===== config.mk =====
export PLATFORM = asap7
export DESIGN_NAME = qs_fifo_reader
export DESIGN_NICKNAME = d
export VERILOG_FILES = /design/src/rtl/qs_fifo_pkg.sv /design/src/rtl/qs_out_stage.sv /design/src/rtl/qs_fifo_reader.sv
export SDC_FILE = /design/constraint.sdc
export NUM_CORES = 1
export LEC_CHECK = 0
export BUFFER_PORTS_ARGS = -buffer_cell BUFx2_ASAP7_75t_R
export CAP_MARGIN = 15
export CORE_MARGIN = 1
export CORE_UTILIZATION = 33
export CORNER = TC
export DETAILED_ROUTE_END_ITERATION = 8
export HOLD_SLACK_MARGIN = 12.0
export PLACE_DENSITY_LB_ADDON = 0.1
export SYNTH_ARGS = -nofsm -noshare
export SYNTH_HDL_FRONTEND = slang
export SYNTH_HIERARCHICAL = 1
export SYNTH_MINIMUM_KEEP_SIZE = 0
export SYNTH_SLANG_ARGS = --single-unit

===== constraint.sdc =====
# times in ps, capacitances in fF
create_clock -name clk -period 350 [get_ports clk]
set_clock_uncertainty 15 [all_clocks]
set_input_delay 52.5 -clock clk [delete_from_list [all_inputs] [get_ports clk]]
set_output_delay 52.5 -clock clk [all_outputs]
set_load 2 [all_outputs]

===== src/rtl/qs_fifo_pkg.sv =====
// -----------------------------------------------------------------------------
// qs_fifo_pkg
// Types and default constants shared by the QS FIFO and its burst reader.
//   rd_state_t      : burst reader FSM state encoding
//   DEF_DATA_W      : default data word width
//   DEF_BURST_LEN   : default beats per burst
//   DEF_GAP_CYCLES  : default idle cycles between bursts
//   cnt_width()     : width of a counter that must reach max_val (min 1 bit)
// -----------------------------------------------------------------------------
package qs_fifo_pkg;

  typedef enum logic [1:0] {
    ST_IDLE  = 2'd0,
    ST_BURST = 2'd1,
    ST_GAP   = 2'd2
  } rd_state_t;

  localparam int DEF_DATA_W     = 8;
  localparam int DEF_BURST_LEN  = 4;
  localparam int DEF_GAP_CYCLES = 1;

  // $clog2(max_val+1), but never zero so a counter for max_val=0 still
  // has a legal (unused) 1-bit declaration.
  function automatic int cnt_width(input int max_val);
    return (max_val > 0) ? $clog2(max_val + 1) : 1;
  endfunction

endpackage


===== src/rtl/qs_out_stage.sv =====
// -----------------------------------------------------------------------------
// qs_out_stage
// Single output register for the burst reader. A load captures the popped
// FIFO word and raises valid; the beat is held unchanged until it is taken
// (valid_o & ready_i). A load while the held beat drains replaces it in the
// same edge, giving one beat per cycle.
// Optional feature macro: QS_FIFO_READER_PARITY_EN adds par_o, the XOR of
// the registered data word.
// Ports:
//   clk, reset  : clock, asynchronous active-high reset
//   load_i      : capture data_i/last_i at the next edge
//   data_i      : word to capture
//   last_i      : captured word is the final beat of the burst
//   ready_i     : downstream accepts the held beat
//   valid_o     : held beat is valid
//   data_o      : held beat data
//   last_o      : held beat is the final beat
//   par_o       : (parity build only) XOR of data_o
// -----------------------------------------------------------------------------
module qs_out_stage
  import qs_fifo_pkg::*;
#(
  parameter int DATA_W = DEF_DATA_W
) (
  input  logic              clk,
  input  logic              reset,
  input  logic              load_i,
  input  logic [DATA_W-1:0] data_i,
  input  logic              last_i,
  input  logic              ready_i,
  output logic              valid_o,
  output logic [DATA_W-1:0] data_o,
  output logic              last_o
`ifdef QS_FIFO_READER_PARITY_EN
  ,
  output logic              par_o
`endif
);

  logic              valid_q, valid_d;
  logic [DATA_W-1:0] data_q, data_d;
  logic              last_q, last_d;
`ifdef QS_FIFO_READER_PARITY_EN
  logic              par_q, par_d;
`endif

  always_comb begin
    valid_d = valid_q;
    data_d  = data_q;
    last_d  = last_q;
`ifdef QS_FIFO_READER_PARITY_EN
    par_d   = par_q;
`endif
    if (load_i) begin
      valid_d = 1'b1;
      data_d  = data_i;
      last_d  = last_i;
`ifdef QS_FIFO_READER_PARITY_EN
      par_d   = ^data_i;
`endif
    end else if (valid_q && ready_i) begin
      // Beat taken with nothing behind it: data/last may keep stale
      // values, they are only meaningful while valid is high.
      valid_d = 1'b0;
    end
  end

  always_ff @(posedge clk or posedge reset) begin
    if (reset) begin
      valid_q <= 1'b0;
      data_q  <= '0;
      last_q  <= 1'b0;
`ifdef QS_FIFO_READER_PARITY_EN
      par_q   <= 1'b0;
`endif
    end else begin
      valid_q <= valid_d;
      data_q  <= data_d;
      last_q  <= last_d;
`ifdef QS_FIFO_READER_PARITY_EN
      par_q   <= par_d;
`endif
    end
  end

  assign valid_o = valid_q;
  assign data_o  = data_q;
  assign last_o  = last_q;
`ifdef QS_FIFO_READER_PARITY_EN
  assign par_o   = par_q;
`endif

endmodule


===== src/rtl/qs_fifo_reader.sv =====
// -----------------------------------------------------------------------------
// qs_fifo_reader
// Reads bursts of BURST_LEN words from an upstream FIFO whose head word is
// visible combinationally (pop_data_i valid with pop_o) and streams them
// downstream over a valid/ready interface, marking the final beat with
// out_last_o. GAP_CYCLES idle cycles separate consecutive bursts.
// Optional feature macro: QS_FIFO_READER_PARITY_EN adds out_par_o.
// Ports:
//   clk, reset   : clock, asynchronous active-high reset
//   en_i         : permission to start a new burst (sampled in idle only)
//   empty_i      : upstream FIFO empty
//   pop_o        : pop upstream FIFO this cycle
//   pop_data_i   : upstream FIFO head word
//   out_valid_o  : downstream beat valid
//   out_ready_i  : downstream accepts beat
//   out_data_o   : beat data
//   out_last_o   : final beat of the burst
//   busy_o       : FSM not idle
//   out_par_o    : (parity build only) XOR of out_data_o
// -----------------------------------------------------------------------------
module qs_fifo_reader
  import qs_fifo_pkg::*;
#(
  parameter int DATA_W     = DEF_DATA_W,
  parameter int BURST_LEN  = DEF_BURST_LEN,
  parameter int GAP_CYCLES = DEF_GAP_CYCLES
) (
  input  logic              clk,
  input  logic              reset,
  input  logic              en_i,
  input  logic              empty_i,
  output logic              pop_o,
  input  logic [DATA_W-1:0] pop_data_i,
  output logic              out_valid_o,
  input  logic              out_ready_i,
  output logic [DATA_W-1:0] out_data_o,
  output logic              out_last_o,
  output logic              busy_o
`ifdef QS_FIFO_READER_PARITY_EN
  ,
  output logic              out_par_o
`endif
);

  localparam int PW = cnt_width(BURST_LEN);
  localparam int GW = cnt_width(GAP_CYCLES);

  localparam logic [PW-1:0] BURST_LEN_C = PW'(BURST_LEN);
  localparam logic [PW-1:0] LAST_IDX_C  = PW'(BURST_LEN - 1);
  localparam logic [PW-1:0] ONE_P       = PW'(1);
  localparam logic [GW-1:0] GAP_LAST_C  = (GAP_CYCLES > 0) ? GW'(GAP_CYCLES - 1) : '0;
  localparam logic [GW-1:0] ONE_G       = GW'(1);

  rd_state_t         state_q, state_d;
  logic [PW-1:0]     pops_done_q, pops_done_d;
  logic [GW-1:0]     gap_cnt_q, gap_cnt_d;
  logic              busy_q, busy_d;

  logic              pop;
  logic              last_pop;
  logic              last_xfer;

  // Pop only while the output register can take the word this edge:
  // either it is empty or its current beat leaves at the same edge.
  always_comb begin
    pop       = (state_q == ST_BURST) && !empty_i &&
                (!out_valid_o || out_ready_i) &&
                (pops_done_q < BURST_LEN_C);
    last_pop  = pop && (pops_done_q == LAST_IDX_C);
    last_xfer = out_valid_o && out_ready_i && out_last_o;
  end

  always_comb begin
    state_d     = state_q;
    pops_done_d = pops_done_q;
    gap_cnt_d   = gap_cnt_q;
    case (state_q)
      ST_IDLE: begin
        // Counters are held at zero while idle so every burst starts clean.
        pops_done_d = '0;
        gap_cnt_d   = '0;
        if (en_i && !empty_i) begin
          state_d = ST_BURST;
        end
      end
      ST_BURST: begin
        // en_i is ignored here: once started a burst always completes.
        if (pop) begin
          pops_done_d = pops_done_q + ONE_P;
        end
        if (last_xfer) begin
          if (GAP_CYCLES > 0) begin
            state_d   = ST_GAP;
            gap_cnt_d = '0;
          end else begin
            state_d   = ST_IDLE;
          end
        end
      end
      ST_GAP: begin
        if (gap_cnt_q == GAP_LAST_C) begin
          state_d = ST_IDLE;
        end else begin
          gap_cnt_d = gap_cnt_q + ONE_G;
        end
      end
      default: begin
        state_d = ST_IDLE;
      end
    endcase
    // Registered busy follows the state register exactly.
    busy_d = (state_d != ST_IDLE);
  end

  always_ff @(posedge clk or posedge reset) begin
    if (reset) begin
      state_q     <= ST_IDLE;
      pops_done_q <= '0;
      gap_cnt_q   <= '0;
      busy_q      <= 1'b0;
    end else begin
      state_q     <= state_d;
      pops_done_q <= pops_done_d;
      gap_cnt_q   <= gap_cnt_d;
      busy_q      <= busy_d;
    end
  end

  // pop is a function of state_q, so it is already 0 while reset holds
  // the FSM in idle.
  assign pop_o  = pop;
  assign busy_o = busy_q;

  qs_out_stage #(
    .DATA_W (DATA_W)
  ) u_out_stage (
    .clk     (clk),
    .reset   (reset),
    .load_i  (pop),
    .data_i  (pop_data_i),
    .last_i  (last_pop),
    .ready_i (out_ready_i),
    .valid_o (out_valid_o),
    .data_o  (out_data_o),
    .last_o  (out_last_o)
`ifdef QS_FIFO_READER_PARITY_EN
    ,
    .par_o   (out_par_o)
`endif
  );

endmodule


===== asap7_excerpts/config.mk =====
# Excerpt of asap7/config.mk
# The design's config.mk overrides what is set with ?=.
export DONT_USE_CELLS          = *x1p*_ASAP7* *xp*_ASAP7*
export DONT_USE_CELLS          += SDF* ICG*
export IO_PLACER_H             ?= M4
export IO_PLACER_V             ?= M5
export PLACE_DENSITY ?= 0.60
export MIN_ROUTING_LAYER       ?= M2
export MIN_CLK_ROUTING_LAYER   ?= M4
export MAX_ROUTING_LAYER       ?= M7

===== asap7_excerpts/tech.lef =====
# Excerpt of asap7/lef/asap7_tech_1x_201209.lef
LAYER M1
  TYPE ROUTING ;
  DIRECTION VERTICAL ;
  PITCH 0.036 ;
  WIDTH 0.018 ;
END M1
LAYER M2
  TYPE ROUTING ;
  DIRECTION HORIZONTAL ;
  WIDTH 0.018 ;
  PITCH 0.045 0.036 ;
END M2
LAYER M3
  TYPE ROUTING ;
  DIRECTION VERTICAL ;
  PITCH 0.036 ;
  WIDTH 0.018 ;
END M3
LAYER M4
  TYPE ROUTING ;
  DIRECTION HORIZONTAL ;
  PITCH 0.048 ;
  WIDTH 0.024 ;
END M4
LAYER M5
  TYPE ROUTING ;
  DIRECTION VERTICAL ;
  PITCH 0.048 ;
  WIDTH 0.024 ;
END M5
LAYER M6
  TYPE ROUTING ;
  DIRECTION HORIZONTAL ;
  PITCH 0.064 ;
  WIDTH 0.032 ;
END M6
LAYER M7
  TYPE ROUTING ;
  DIRECTION VERTICAL ;
  PITCH 0.064 ;
  WIDTH 0.032 ;
  TYPE ROUTING ;
  DIRECTION VERTICAL ;
END M7
# Excerpt of asap7/lef/asap7sc7p5t_28_R_1x_220121a.lef
SITE asap7sc7p5t
  CLASS CORE ;
  SIZE 0.054 BY 0.270 ;
END asap7sc7p5t

===== asap7_excerpts/setRC.tcl =====
# Excerpt of asap7/setRC.tcl
# kohm/um and fF/um, for estimates until the routed wires are extracted.
set_layer_rc -layer M2 -resistance 4.62311E-02 -capacitance 1.84542E-01
set_layer_rc -layer M3 -resistance 3.63251E-02 -capacitance 1.53955E-01
set_layer_rc -layer M4 -resistance 2.03083E-02 -capacitance 1.89434E-01
set_layer_rc -layer M5 -resistance 1.93005E-02 -capacitance 1.71593E-01
set_layer_rc -layer M6 -resistance 1.18619E-02 -capacitance 1.76146E-01
set_layer_rc -layer M7 -resistance 1.25311E-02 -capacitance 1.47030E-01
set_wire_rc -signal -resistance 3.23151E-02 -capacitance 1.73323E-01
set_wire_rc -clock -resistance 5.13971E-02 -capacitance 1.44549E-01

===== asap7_excerpts/cells.lib =====
/* An excerpt, not the whole library; the values are those that the flow read. It holds, for a
   selection of cell families, the type with the most instances after synthesis of the first run.
   Some cells of the worst setup path after synthesis of the first run are included. Some of that
   path's arcs have their delay table, with only the index points near the path's slews and loads.
   Further tables are examples, with their first few index points only. Units and nominal
   conditions, the same in each file, are given once. Other cells, attributes and tables are
   omitted. */
/* asap7/lib/NLDM/asap7sc7p5t_INVBUF_RVT_TT_nldm_220122.lib.gz */
library (asap7sc7p5t_INVBUF_RVT_TT_nldm_211120) {
  delay_model : table_lookup;
  capacitive_load_unit (1,ff);
  leakage_power_unit : "1pW";
  time_unit : "1ps";
  voltage_unit : "1V";
  input_threshold_pct_fall : 50;
  input_threshold_pct_rise : 50;
  nom_temperature : 25;
  nom_voltage : 0.7;
  output_threshold_pct_fall : 50;
  output_threshold_pct_rise : 50;
  slew_lower_threshold_pct_fall : 10;
  slew_lower_threshold_pct_rise : 10;
  slew_upper_threshold_pct_fall : 90;
  slew_upper_threshold_pct_rise : 90;
  operating_conditions (PVT_0P7V_25C) {
    process : 1;
    temperature : 25;
    voltage : 0.7;
  }
  lu_table_template (delay_template_7x7_x1) {
    variable_1 : input_net_transition;
    variable_2 : total_output_net_capacitance;
  }
  cell (BUFx6f_ASAP7_75t_R) {
    area : 0.1458;
    pin (Y) {
      direction : output;
      function : "A";
      timing () {
        related_pin : "A";
        timing_sense : positive_unate;
        timing_type : combinational;
        cell_rise (delay_template_7x7_x1) {
          index_1 ("20, 40");
          index_2 ("5.76, 11.52");
          values ( \
            "22.1322, 26.3731", \
            "27.1907, 31.4782" \
          );
        }
      }
    }
    pin (A) {
      direction : input;
      capacitance : 1.20287;
    }
  }
  cell (INVx1_ASAP7_75t_R) {
    area : 0.04374;
    leakage_power () {
      value : 51.1588;
    }
    pin (Y) {
      direction : output;
      function : "!A";
      timing () {
        related_pin : "A";
        timing_sense : negative_unate;
        timing_type : combinational;
        cell_fall (delay_template_7x7_x1) {
          index_1 ("20, 40, 80");
          index_2 ("0.72, 1.44");
          values ( \
            "10.1061, 13.3743", \
            "13.269, 17.8226", \
            "17.3575, 23.7179" \
          );
        }
      }
    }
    pin (A) {
      direction : input;
      capacitance : 0.619928;
    }
  }
}
/* asap7/lib/NLDM/asap7sc7p5t_OA_RVT_TT_nldm_211120.lib.gz */
library (asap7sc7p5t_OA_RVT_TT_nldm_211120) {
  lu_table_template (delay_template_7x7_x1) {
    variable_1 : input_net_transition;
    variable_2 : total_output_net_capacitance;
  }
  cell (OA211x2_ASAP7_75t_R) {
    area : 0.11664;
    pin (Y) {
      direction : output;
      function : "(A1 * B * C) + (A2 * B * C)";
      timing () {
        related_pin : "A1";
        timing_sense : positive_unate;
        timing_type : combinational;
        cell_fall (delay_template_7x7_x1) {
          index_1 ("5, 10, 20");
          index_2 ("1.44, 2.88, 5.76");
          values ( \
            "31.6938, 35.6554, 42.0302", \
            "32.9037, 36.8356, 43.1907", \
            "35.2463, 39.199, 45.577" \
          );
        }
      }
    }
    pin (A1) {
      direction : input;
      capacitance : 0.488092;
    }
    pin (A2) {
      direction : input;
      capacitance : 0.516908;
    }
    pin (B) {
      direction : input;
      capacitance : 0.393812;
    }
    pin (C) {
      direction : input;
      capacitance : 0.404454;
    }
  }
  cell (OA21x2_ASAP7_75t_R) {
    area : 0.10206;
    leakage_power () {
      value : 177.822;
    }
    pin (Y) {
      direction : output;
      function : "(A1 * B) + (A2 * B)";
    }
    pin (A1) {
      direction : input;
      capacitance : 0.554684;
    }
    pin (A2) {
      direction : input;
      capacitance : 0.584891;
    }
    pin (B) {
      direction : input;
      capacitance : 0.572654;
    }
  }
}
/* asap7/lib/NLDM/asap7sc7p5t_SEQ_RVT_TT_nldm_220123.lib */
library (asap7sc7p5t_SEQ_RVT_TT_nldm_220123) {
  power_lut_template (passive_power_template_7x1) {
    variable_1 : input_transition_time;
  }
  cell (DFFASRHQNx1_ASAP7_75t_R) {
    area : 0.37908;
    leakage_power () {
      value : 288.555;
    }
    pin (QN) {
      direction : output;
      function : "IQN";
    }
    pin (CLK) {
      direction : input;
      capacitance : 0.462899;
      internal_power () {
        when : "(!D * !RESETN * !SETN * !QN)";
        rise_power (passive_power_template_7x1) {
          index_1 ("5, 10");
          values ( \
            "0.267014, 0.264108" \
          );
        }
      }
    }
    pin (D) {
      direction : input;
      capacitance : 0.561679;
    }
    pin (RESETN) {
      direction : input;
      capacitance : 0.73979;
    }
    pin (SETN) {
      direction : input;
      capacitance : 1.07945;
    }
    ff (IQN,IQNN) {
      clear : "!SETN";
      clocked_on : "CLK";
      next_state : "!D";
      preset : "!RESETN";
    }
  }
}
/* asap7/lib/NLDM/asap7sc7p5t_SIMPLE_RVT_TT_nldm_211120.lib.gz */
library (asap7sc7p5t_SIMPLE_RVT_TT_nldm_211120) {
  lu_table_template (delay_template_7x7_x1) {
    variable_1 : input_net_transition;
    variable_2 : total_output_net_capacitance;
  }
  cell (NAND2x1_ASAP7_75t_R) {
    area : 0.08748;
    leakage_power () {
      value : 91.2355;
    }
    pin (Y) {
      direction : output;
      function : "(!A) + (!B)";
    }
    pin (A) {
      direction : input;
      capacitance : 0.990183;
    }
    pin (B) {
      direction : input;
      capacitance : 0.990331;
    }
  }
  cell (NAND2x2_ASAP7_75t_R) {
    area : 0.1458;
    pin (Y) {
      direction : output;
      function : "(!A) + (!B)";
      timing () {
        related_pin : "A";
        timing_sense : negative_unate;
        timing_type : combinational;
        cell_rise (delay_template_7x7_x1) {
          index_1 ("20, 40");
          index_2 ("2.88, 5.76, 11.52");
          values ( \
            "18.69, 24.5359, 36.0475", \
            "25.2834, 32.0861, 43.7188" \
          );
        }
      }
    }
    pin (A) {
      direction : input;
      capacitance : 1.92205;
    }
    pin (B) {
      direction : input;
      capacitance : 2.03952;
    }
  }
}

* Word level (Yosys, flattened, before mapping)
Index checks and enable logic that the tools add are counted. W data, S select, Z words.
Operators by class: add/subtract/negate cells 2, $lt $le $gt $ge 1, reduce and logical (&&, ||, !) cells 17, equality and inequality tests 5, multiplexer cells 11
Operator list (number):
- $logic_and A1 B1 Y1 | 7
- $mux W2 | 3
- $pmux W2 S3 | 1
- $pmux W3 S2 | 1
- $reduce_bool A2 Y1 | 3
- $mux W1 | 4
- $ne A2 B2 Y1 const B | 2
- $reduce_and A2 Y1 | 2
- $add A3 B1 Y3 const B | 1
- $eq A3 B2 Y1 const B | 1
- $lt A3 B3 Y1 const B | 1
- $mux W3 | 1
- $pmux W1 S3 | 1
- $reduce_bool A3 Y1 | 1
- $eq A2 B1 Y1 const B | 1
- $eq A2 B2 Y1 const B | 1
- $logic_not A1 Y1 | 2
- $logic_not A2 Y1 | 1
- $add A1 B1 Y1 const B | 1
- $logic_or A1 B1 Y1 | 1
Word-level totals: input bits 13, flip-flop bits (word level) 17, word-level logic and storage cells 43, output and inout port bits 12

* Logic depth before layout (Yosys ltp)
Gate-level depths: netlist of the first run.
word-level depth 6, mapped depth 8, depth with buffers taken out 8

* By module
The synthesis of the first run kept the hierarchy.
By module, submodules not included:
- qs_out_stage | area each 6.386 µm², seq. area each 3.791 µm², instances 1, cells an instance 43
- qs_fifo_reader | area each 4.593 µm², seq. area each 2.274 µm², instances 1, cells an instance 34

* Worst setup path after synthesis of the first run
Ideal clock, no wire load.
kind register to register, from register u_out_stage.valid_q, in the netlist u_out_stage/valid_o, to register u_out_stage.data_q[0], in the netlist u_out_stage/data_o[0], arrival time 229.7 ps, cell stages (with the launch flop) 9, buffers on the path 1, period minus slack after synthesis 263.5 ps, setup time 18.8 ps, required time 316.2 ps, slack 86.5 ps, path through DFFASRHQNx1 > INVx1 > INVx1 > OA211x2 > NAND2x2 > INVx4 > INVx5 > BUFx6f > OA21x2
Between the ends: word-level cells in the longest chain between the ends 4
RTL lines:
- start: declaration | RTL line qs_out_stage.sv:40 | logic valid_q, valid_d;
- start signal: assignment | RTL line qs_out_stage.sv:77 | valid_q <= valid_d;
- $logic_not A1 Y1 | RTL line qs_fifo_reader.sv:67 | (!out_valid_o || out_ready_i) &&
- $logic_or A1 B1 Y1 | RTL line qs_fifo_reader.sv:67
- $logic_and A1 B1 Y1 | RTL line qs_fifo_reader.sv:66 | pop = (state_q == ST_BURST) && !empty_i &&
- $logic_and A1 B1 Y1 | RTL line qs_fifo_reader.sv:67
- named net pop_o | RTL line qs_fifo_reader.sv:32 | output logic pop_o,
- end signal: assignment | RTL line qs_out_stage.sv:78 | data_q <= data_d;
- end: declaration | RTL line qs_out_stage.sv:41 | logic [DATA_W-1:0] data_q, data_d;
The timed path passes the listed nets, and every way through them passes these cells. A chain may end at the register's enable or synchronous reset.

* Worst setup path in the final report of the first run
from register u_out_stage.valid_q, in the netlist u_out_stage/valid_o, to output pop_o
Between the ends: word-level cells in the longest chain between the ends 4
RTL lines (RTL line):
- $logic_not A1 Y1 | qs_fifo_reader.sv:67
- $logic_or A1 B1 Y1 | qs_fifo_reader.sv:67
- $logic_and A1 B1 Y1 | qs_fifo_reader.sv:66
- $logic_and A1 B1 Y1 | qs_fifo_reader.sv:67
- end: declaration | qs_fifo_reader.sv:32
No other way between the ends.

* The excerpt's cells in the synthesized netlist of the first run
Cells by type:
- INVx1 | number 19, area 0.831 µm²
- DFFASRHQNx1 | number 16, area 6.065 µm²
- OA21x2 | number 11, area 1.123 µm²
- NAND2x1 | number 11, area 0.962 µm²
- BUFx6f | number 1, area 0.146 µm²
- NAND2x2 | number 1, area 0.146 µm²
- OA211x2 | number 1, area 0.117 µm²
- other types (11) | number 17, area 1.589 µm²
- total | number 77, area 10.979 µm²

* Worst setup path after synthesis of the first run, arc by arc
Ideal clock, no wire load.
Start of the path: kind register to register, launch clock arrival 0.0 ps
Arcs:
- DFFASRHQNx1 | arc CLK to QN, edge in and out rise to fall, slew at the input 0.0 ps, load capacitance 1.72 fF, arc delay 58.2 ps
- INVx1 | arc A to Y, edge in and out fall to rise, slew at the input 29.8 ps, load capacitance 3.17 fF, arc delay 25.8 ps
- INVx1 | arc A to Y, edge in and out rise to fall, slew at the input 33.8 ps, load capacitance 0.49 fF, arc delay 10.9 ps
- OA211x2 | arc A1 to Y, edge in and out fall to fall, slew at the input 11.6 ps, load capacitance 2.95 fF, arc delay 37.4 ps
- NAND2x2 | arc A to Y, edge in and out fall to rise, slew at the input 20.8 ps, load capacitance 4.41 fF, arc delay 22.1 ps
- INVx4 | arc A to Y, edge in and out rise to fall, slew at the input 27.8 ps, load capacitance 5.91 fF, arc delay 14.9 ps
- INVx5 | arc A to Y, edge in and out fall to rise, slew at the input 16.4 ps, load capacitance 10.11 fF, arc delay 16.1 ps
- BUFx6f | arc A to Y, edge in and out rise to rise, slew at the input 21.6 ps, load capacitance 6.17 fF, arc delay 22.8 ps
- OA21x2 | arc A1 to Y, edge in and out rise to rise, slew at the input 13.6 ps, load capacitance 0.56 fF, arc delay 21.5 ps
At the end point: arrival time 229.7 ps, required time 316.2 ps, slack 86.5 ps

==> metrics.yaml, run 1 <==
outcome: "finished, final reports clean"
worst-endpoint-arrival_ps: 240
rsz0062_at_grt: "false"
post-dp-hpwl_um: 145
ys_ff_latch: 16
grt.busiest_layer: "M2"
cts.clk_slew.worst_paths_ps: 28
hold_path.class: "in -> async"
path_class: "reg -> out"
clkLatencyLatePin_ps: 44
overflow: 0
synth_comb_area_leader: "compound AO/OA/AOI/OAI gates"
p_seq_share_pct: 40.1
finish.utilization_pct: 47.9
required_ps: 283
p_switching_uw: 101
dieArea_um2: 60.3
cap_violations: 0
grt_pass1_wl_um: 318
worst_slew_pin_slew_ps: 80.2
startpoint_type: "flop"
period_needed_ps: 308
max_freq_mhz: 3250
drc: 0
synth_fa_ha_area_share_pct: 0
synth-simple-area-share_pct: 14.9
die_w_um: 7.77
cpMostUsedCell: "INVx1"
clockPowerShare_pct: 12.8
syn-cell-area_um2: 11.0
design.portCount: 25
gp_congestion: 0.484
num-fill-cells: 185
wl_per_cell_um: 1.07
final_hold_viol_count: 0
fin_ws_ps: 42.0
relSlewSlack_pct: 74.9
worstRegToRegCells: 7
critPathTopFamily: "flip-flops"
areaGrowthSynthToFinish_pct: 41.6
via_count: 769
setup_viol: 0
ys_warn_count: 33
power_density_mw_per_mm2: 17600
power.share.combinational_pct: 47.1
post-cts-setup-buffers: 0
start_util_pct: 33.8
r2r-start: "u_out_stage/valid_o$_DFFE_PP0P_"
max-vdd-ir-drop_mv: 6.93
grtUsagem3_pct: 7.60
synth_cell_types: 18
p_leak_nw: 9.70
seq_area_frac_synth_pct: 55.2
crit_slowest_cell: "DFFASRHQNx1"
fin_setup_tns_ps: 0
port_buffers: 24
synth_xor_area_share_pct: 0
grt_util_m2_pct: 8.59
viasPerCell: 4.52
syn_avg_cell_area_um2: 0.143
diodes: 0
cts-root-buf: "BUFx2"
core_um2: 32.5
drive_gt1_share_pct: 46.1
wirelength_um: 182
htree_levels: 1
timing.rr.end: "u_out_stage/data_o[2]$_DFFE_PP0P_"
clockBufferDepth: 2
hold_slack_ps: 16.4
slowest_delay_ps: 68
crit_path_end_kind: "output port"
num_rows: 21
synth-compound-area-share_pct: 17.9
cts_made_buffers: 3
fin_nets: 142
crit_buf_inv: 4
grt_usage_pct: 4.18
rrSetupSlack_ps: 93
drt_iter0_drc: 22
final_antenna_net_count: 0
critical_path.cell_chain: "INVx1, INVx1, OA211x2, NAND2x2, INVx4, BUFx2"
die_h_um: 7.77
cts.sinks: 16
grt_pass1_vias: 811
netlist_instances: 77
regArea_um2: 6.07
grt_max_degree: 20
cp_max_fo: 4
fin_crit_sh_pct: 88.0
gr-usage-m4_pct: 2.24
cellInternalPower_uw: 172
multi_input_area_um2: 3.60
final_max_slew_viol_count: 0
first_pass_iters: 3
p_sw_share_pct: 37.0
pre_cts_ws_ps: 94.7
tritoncts: "built"
## state kept, by name (all words and copies together), names as in the netlist
name / count
u_out_stage/valid_o: 1
busy_o: 1
state_q: 2
u_out_stage/data_o: 8
u_out_stage/last_o: 1
pops_done_q: 3
## metrics by stage
| stage | power [mW] | std cells | instance area, um2 |
|---|---|---|---|
| floorplan | 0.211 | 91 | 11.6 |
| global placement | 0.239 | 156 | 14.4 |
| detailed placement | 0.240 | 156 | 14.4 |
| CTS | 0.276 | 169 | 15.5 |
| global route | 0.286 | 170 | 15.5 |
| finish | 0.273 | 170 | 15.5 |
## worst reg2reg max path: cells and delay by family (launching register included)
kind | cells | stage delay (ps)
AO/OA/AOI/OAI | 2 | 70
flip-flops | 1 | 68
AND/OR/NAND/NOR | 1 | 23
buffers and inverters | 4 | 65
## layout make-up
class | instances | share of cell area [%]
well taps | 42 | 7.88
repair buffers | 34 | 15.9
clock buffers | 4 | 2.53
multi-input cells | 36 | 23.2
tie cells | 16 | 4.50
inverters | 22 | 6.94
flip-flops and latches | 16 | 39.0
## cells in the final DEF (no fill, tap or decap), types with 2 or more instances in the layout
master,instances
BUFx2,37
INVx1,19
DFFASRHQNx1,16
TIEHIx1,16
NAND2x1,11
OA21x2,11
AND2x2,3
AND3x1,3
OAI21x1,2
## worst max path at each step
stage                               startpoint  slack (ps)                           endpoint  depth (start not counted)
4_1_cts        u_out_stage/valid_o$_DFFE_PP0P_          41                              pop_o                          6
3_3_place_gp   u_out_stage/valid_o$_DFFE_PP0P_          96                              pop_o                          6
6_report       u_out_stage/valid_o$_DFFE_PP0P_          42                              pop_o                          6
5_1_grt        u_out_stage/valid_o$_DFFE_PP0P_          32                              pop_o                          6
2_1_floorplan  u_out_stage/valid_o$_DFFE_PP0P_          87  u_out_stage/data_o[0]$_DFFE_PP0P_                          8
3_5_place_dp   u_out_stage/valid_o$_DFFE_PP0P_          95                              pop_o                          6
## routing by layer
metal  wire length (um)  up-vias
M7                    0        -
M6                    0        0
M5                   10        0
M4                   18       17
M3                   79       33
M2                   73      402
M1                    -      317
## cell usage after synthesis
cell	number	area, um2
AND2x2	3	0.262
AND3x1	3	0.262
AO21x1	1	0.0875
AO221x2	1	0.160
AO32x2	1	0.131
AOI21x1	1	0.117
BUFx6f	1	0.146
DFFASRHQNx1	16	6.07
INVx1	19	0.831
INVx2	1	0.0583
INVx4	1	0.0875
INVx5	1	0.102
NAND2x1	11	0.962
NAND2x2	1	0.146
OA211x2	1	0.117
OA21x2	11	1.12
OAI21x1	2	0.233
TIEHIx1	2	0.0875
## repair_timing
item | 4_1_cts | 5_1_grt
hold buffers | 9 | 1
setup endpoints to repair | 0 | 0
resized for setup | 0 | 0
endpoints found under the hold margin | 24 | 1
## power groups by stage
stage          logic [mW]  registers (mW)  clock network (mW)
5_1_grt             0.137           0.112              0.0375
3_3_place_gp        0.128           0.111                   0
6_report            0.129           0.110              0.0350
4_1_cts             0.130           0.110              0.0358
3_5_place_dp        0.128           0.112                   0
2_1_floorplan       0.102           0.109                   0
## cell families after synthesis
kind of cell	after synthesis
AND/OR/NAND/NOR	18
flip-flops	16
other	2
AO/OA/AOI/OAI	18
buffers and inverters	23
Note: power is estimated with default switching activity, not from simulation.
==> run 2: changes to the inputs <==
--- a/config.mk
+++ b/config.mk
@@ -10,6 +10,7 @@
 export CORE_MARGIN = 1
 export CORE_UTILIZATION = 33
 export CORNER = TC
+export CTS_BUF_LIST = BUFx8_ASAP7_75t_R
 export DETAILED_ROUTE_END_ITERATION = 8
 export HOLD_SLACK_MARGIN = 12.0
 export PLACE_DENSITY_LB_ADDON = 0.1
==> metrics.yaml, run 2 (synthesis results as in run 1) <==
cts_made_buffers: 3
port_buffers: 24
dieArea_um2: 60.3
grt_max_degree: 20
max_freq_mhz: 3290
p_leak_nw: 9.67
grt_usage_pct: 4.28
fin_setup_tns_ps: 0
power_density_mw_per_mm2: 19300
gr-usage-m4_pct: 2.24
worstHoldStart: "pop_data_i[4]"
die_h_um: 7.77
num_rows: 21
required_ps: 283
startpoint_type: "flop"
relSlewSlack_pct: 75.0
r2r-start: "u_out_stage/valid_o$_DFFE_PP0P_"
grt_pass1_vias: 773
final_max_slew_viol_count: 0
critical_path.cell_chain: "INVx1, INVx1, OA211x2, NAND2x2, INVx4, BUFx2"
final_common_cell: "BUFx2"
first_pass_iters: 3
cpMostUsedCell: "INVx1"
num-fill-cells: 188
fin_crit_sh_pct: 86.9
path_class: "reg -> out"
die_w_um: 7.77
htree_levels: 1
drc: 0
max-vdd-ir-drop_mv: 7.99
gp_congestion: 0.484
core_um2: 32.5
crit_start: "u_out_stage/valid_o$_DFFE_PP0P_"
grt_pass1_wl_um: 318
drive_gt1_share_pct: 42.5
viasPerCell: 4.60
start_util_pct: 33.8
grt.busiest_layer: "M2"
wl_per_cell_um: 1.12
design.portCount: 25
dp.cells: 156
cp_max_fo: 4
worstRegToRegCells: 7
layout_common_cells: "BUFx2 (26), INVx1 (19), DFFASRHQNx1 (16), TIEHIx1 (16)"
clkLatencyLatePin_ps: 43
cts-root-buf: "BUFx8"
fin_cells: 162
drt_iter0_drc: 21
period_needed_ps: 304
wirelength_um: 182
post-dp-hpwl_um: 145
grt_util_m2_pct: 8.72
post-cts-setup-buffers: 0
crit_path_end_kind: "output port"
worst-endpoint-arrival_ps: 236
rsz0062_at_grt: "false"
via_count: 746
grtUsagem3_pct: 7.87
cts.sinks: 16
largest_reg_flops: 8
cts.clk_slew.worst_paths_ps: 13
overflow: 0
worstHoldPathCells: 2
fin_nets: 134
setup_viol: 0
crit_slowest_cell: "DFFASRHQNx1"
worst_slew_pin_slew_ps: 79.9
clockBufferDepth: 2
cap_violations: 0
diodes: 0
outcome: "finished, final reports clean"
tritoncts: "built"
hold_path.class: "in -> reg"
final_antenna_net_count: 0
areaGrowthSynthToFinish_pct: 39.0
slowest_delay_ps: 63
final_hold_viol_count: 0
## run 2: cell types whose count changed in the layout (fill, tap and decap cells not counted), sizes merged
| cell | before | now |
|---|---|---|
| BUF | 38 | 30 |
## run 2: cell type report
type	count	area (um2)	share of cell area [%]
Sequential cell	16	6.07	39.7
Multi-Input combinational cell	36	3.60	23.6
Timing Repair Buffer	26	1.90	12.4
Tap cell	42	1.22	8.02
Inverter	22	1.08	7.07
Clock buffer	4	0.700	4.58
Tie cell	16	0.700	4.58
## run 2: worst max-delay path: cells and delay by family, from the launching register on
| kind | cells | cell delay [ps] |
|---|---|---|
| AND/OR/NAND/NOR | 1 | 23 |
| buffers and inverters | 4 | 68 |
| AO/OA/AOI/OAI | 1 | 37 |
| flip-flops | 1 | 63 |
## run 2: worst paths after layout
check / endpoint / slack [ps]
setup / recovery: pop_o / 46
hold / removal: u_out_stage/data_o[4]$_DFFE_PP0P_ / 17
setup reg to reg: u_out_stage/data_o[2]$_DFFE_PP0P_ / 96
hold reg to reg: u_out_stage/valid_o$_DFFE_PP0P_ / 42
max in group asynchronous: u_out_stage/data_o[6]$_DFFE_PP0P_ / 272
min in group asynchronous: pops_done_q[2]$_DFFE_PP0P_ / 22
## run 2: routing by layer
metal / vias to the layer above / wire, um
M1: 301 / -
M2: 393 / 73
M3: 34 / 79
M4: 18 / 18
M5: 0 / 11
M6: 0 / 0
M7: - / 0
## run 2: through the flow
| stage | total power, mW | hold WS (ps) | util, % | instance area, um2 | setup slack [ps] |
|---|---|---|---|---|---|
| floorplan | 0.211 | 29.0 | - | 11.6 | 86.5 |
| global placement | 0.239 | 41.6 | 44.4 | 14.4 | 95.8 |
| detailed placement | 0.240 | 42.1 | 44.4 | 14.4 | 94.7 |
| CTS | 0.297 | 16.8 | 47.0 | 15.3 | 45.3 |
| global route | 0.307 | 16.0 | 47.0 | 15.3 | 37.7 |
| finish | 0.294 | 17.1 | 47.0 | 15.3 | 46.0 |
## run 2: timing repair
action / CTS / global route
hold buffers: 2 / 0
gates resized for setup: 0 / 0
endpoints found under the hold margin: 7 / 0
## run 2: power breakdown
group,switching [mW],internal (mW),leakage (nW)
Clock,0.0174,0.0386,0.955
Sequential,0.0191,0.0911,2.87
Combinational,0.0653,0.0624,5.84
Total,0.102,0.192,9.67
==> run 3: changes to the inputs <==
--- a/config.mk
+++ b/config.mk
@@ -13,6 +13,7 @@
 export CTS_BUF_LIST = BUFx8_ASAP7_75t_R
 export DETAILED_ROUTE_END_ITERATION = 8
 export HOLD_SLACK_MARGIN = 12.0
+export MAX_ROUTING_LAYER = M5
 export PLACE_DENSITY_LB_ADDON = 0.1
 export SYNTH_ARGS = -nofsm -noshare
 export SYNTH_HDL_FRONTEND = slang
==> metrics.yaml, run 3 (synthesis results as in run 1) <==
largest_reg_flops: 8
relSlewSlack_pct: 74.9
port_buffers: 24
wirelength_um: 176
post-cts-setup-buffers: 0
cts-root-buf: "BUFx8"
max_freq_mhz: 3290
pre_cts_ws_ps: 93.7
design.portCount: 25
p_total_uw: 293
grt_pass1_vias: 769
post-dp-hpwl_um: 144
clkLatencyLatePin_ps: 43
tritoncts: "built"
cp_max_fo: 4
route.top_layer_used: "M5"
crit_path_end_kind: "output port"
fin_ws_ps: 45.8
dieArea_um2: 60.3
fin_nets: 134
die_w_um: 7.77
grt_pass1_wl_um: 317
wl_per_cell_um: 1.09
first_pass_iters: 2
gp_congestion: 0.530
fin_crit_sh_pct: 86.9
areaGrowthSynthToFinish_pct: 39.0
m4WireLength_um: 18
die_h_um: 7.77
drive_gt1_share_pct: 42.5
postCtsHoldBufs: 2
period_needed_ps: 304
final_max_slew_viol_count: 0
worst-endpoint-arrival_ps: 237
cts_made_buffers: 3
startpoint_type: "flop"
cts.sinks: 16
wl_m2_um: 69
dr_wl_m3_um: 76
viasPerCell: 4.61
path_class: "reg -> out"
setup_viol: 0
cts_resized: 0
required_ps: 283
rsz0062_at_grt: "false"
p_leak_nw: 9.67
clockBufferDepth: 2
htree_levels: 1
cap_violations: 0
num_rows: 21
final_hold_viol_count: 0
hold_path.class: "in -> reg"
worst_slew_pin_slew_ps: 80.2
cts.clk_slew.worst_paths_ps: 13
start_util_pct: 33.8
drt_iter0_drc: 1
fin_setup_tns_ps: 0
diodes: 0
layout_common_cells: "BUFx2 (26), INVx1 (19), DFFASRHQNx1 (16), TIEHIx1 (16)"
hold_slack_ps: 17.0
grt_max_degree: 20
outcome: "finished, final reports clean"
final_common_cell: "BUFx2"
grt_usage_pct: 5.49
final_antenna_net_count: 0
core_um2: 32.5
max-vdd-ir-drop_mv: 7.96
drc: 0
power_density_mw_per_mm2: 19200
overflow: 0
via_count: 747
run 3: cell counts in the layout (fill, tap and decap cells not counted):
No cell type changed its count.
run 3: critical path, cell delays in order, from the launching register on:
cell and delay (ps):
DFFASRHQNx1 64, INVx1 20, INVx1 10, OA211x2 37, NAND2x2 23, INVx4 14
BUFx2 24
run 3: routing by layer:
layer,GRT usage (%),up-vias
M6,-,0
M4,1.89,19
M3,7.65,45
M7,-,-
M2,8.84,382
M1,-,301
M5,2.54,0
run 3: stage by stage:
step           instance area, um2  std cells  util (%)
6_report                     15.3        162      47.0
5_1_grt                      15.3        162      47.0
4_1_cts                      15.3        162      47.0
3_5_place_dp                 14.4        156      44.4
3_3_place_gp                 14.4        156      44.4
2_1_floorplan                11.6         91         -
run 3: worst paths after layout:
check                                                      from                           endpoint  slack, ps  cells past startpoint
worst max register to register  u_out_stage/valid_o$_DFFE_PP0P_  u_out_stage/data_o[7]$_DFFE_PP0P_         97                      7
min in group asynchronous                                 reset               state_q[1]$_DFF_PP0_         21                      3
max in group asynchronous                                 reset  u_out_stage/data_o[6]$_DFFE_PP0P_        272                      3
worst min register to register  u_out_stage/valid_o$_DFFE_PP0P_    u_out_stage/valid_o$_DFFE_PP0P_         42                      1
worst max-delay path            u_out_stage/valid_o$_DFFE_PP0P_                              pop_o         46                      6
worst min-delay path                              pop_data_i[4]  u_out_stage/data_o[4]$_DFFE_PP0P_         17                      2
run 3: final cells by class:
class,count,area [um2]
fillers,180,17.2
inverters,22,1.08
tie cells,16,0.700
repair buffers,26,1.90
clock buffers,4,0.700
multi-input cells,36,3.60
well taps,42,1.22
flip-flops and latches,16,6.07
run 3: report_power, final:
part,leakage [nW],internal (mW),switching [mW]
Combinational,5.84,0.0624,0.0647
Sequential,2.87,0.0911,0.0191
Clock,0.955,0.0386,0.0175
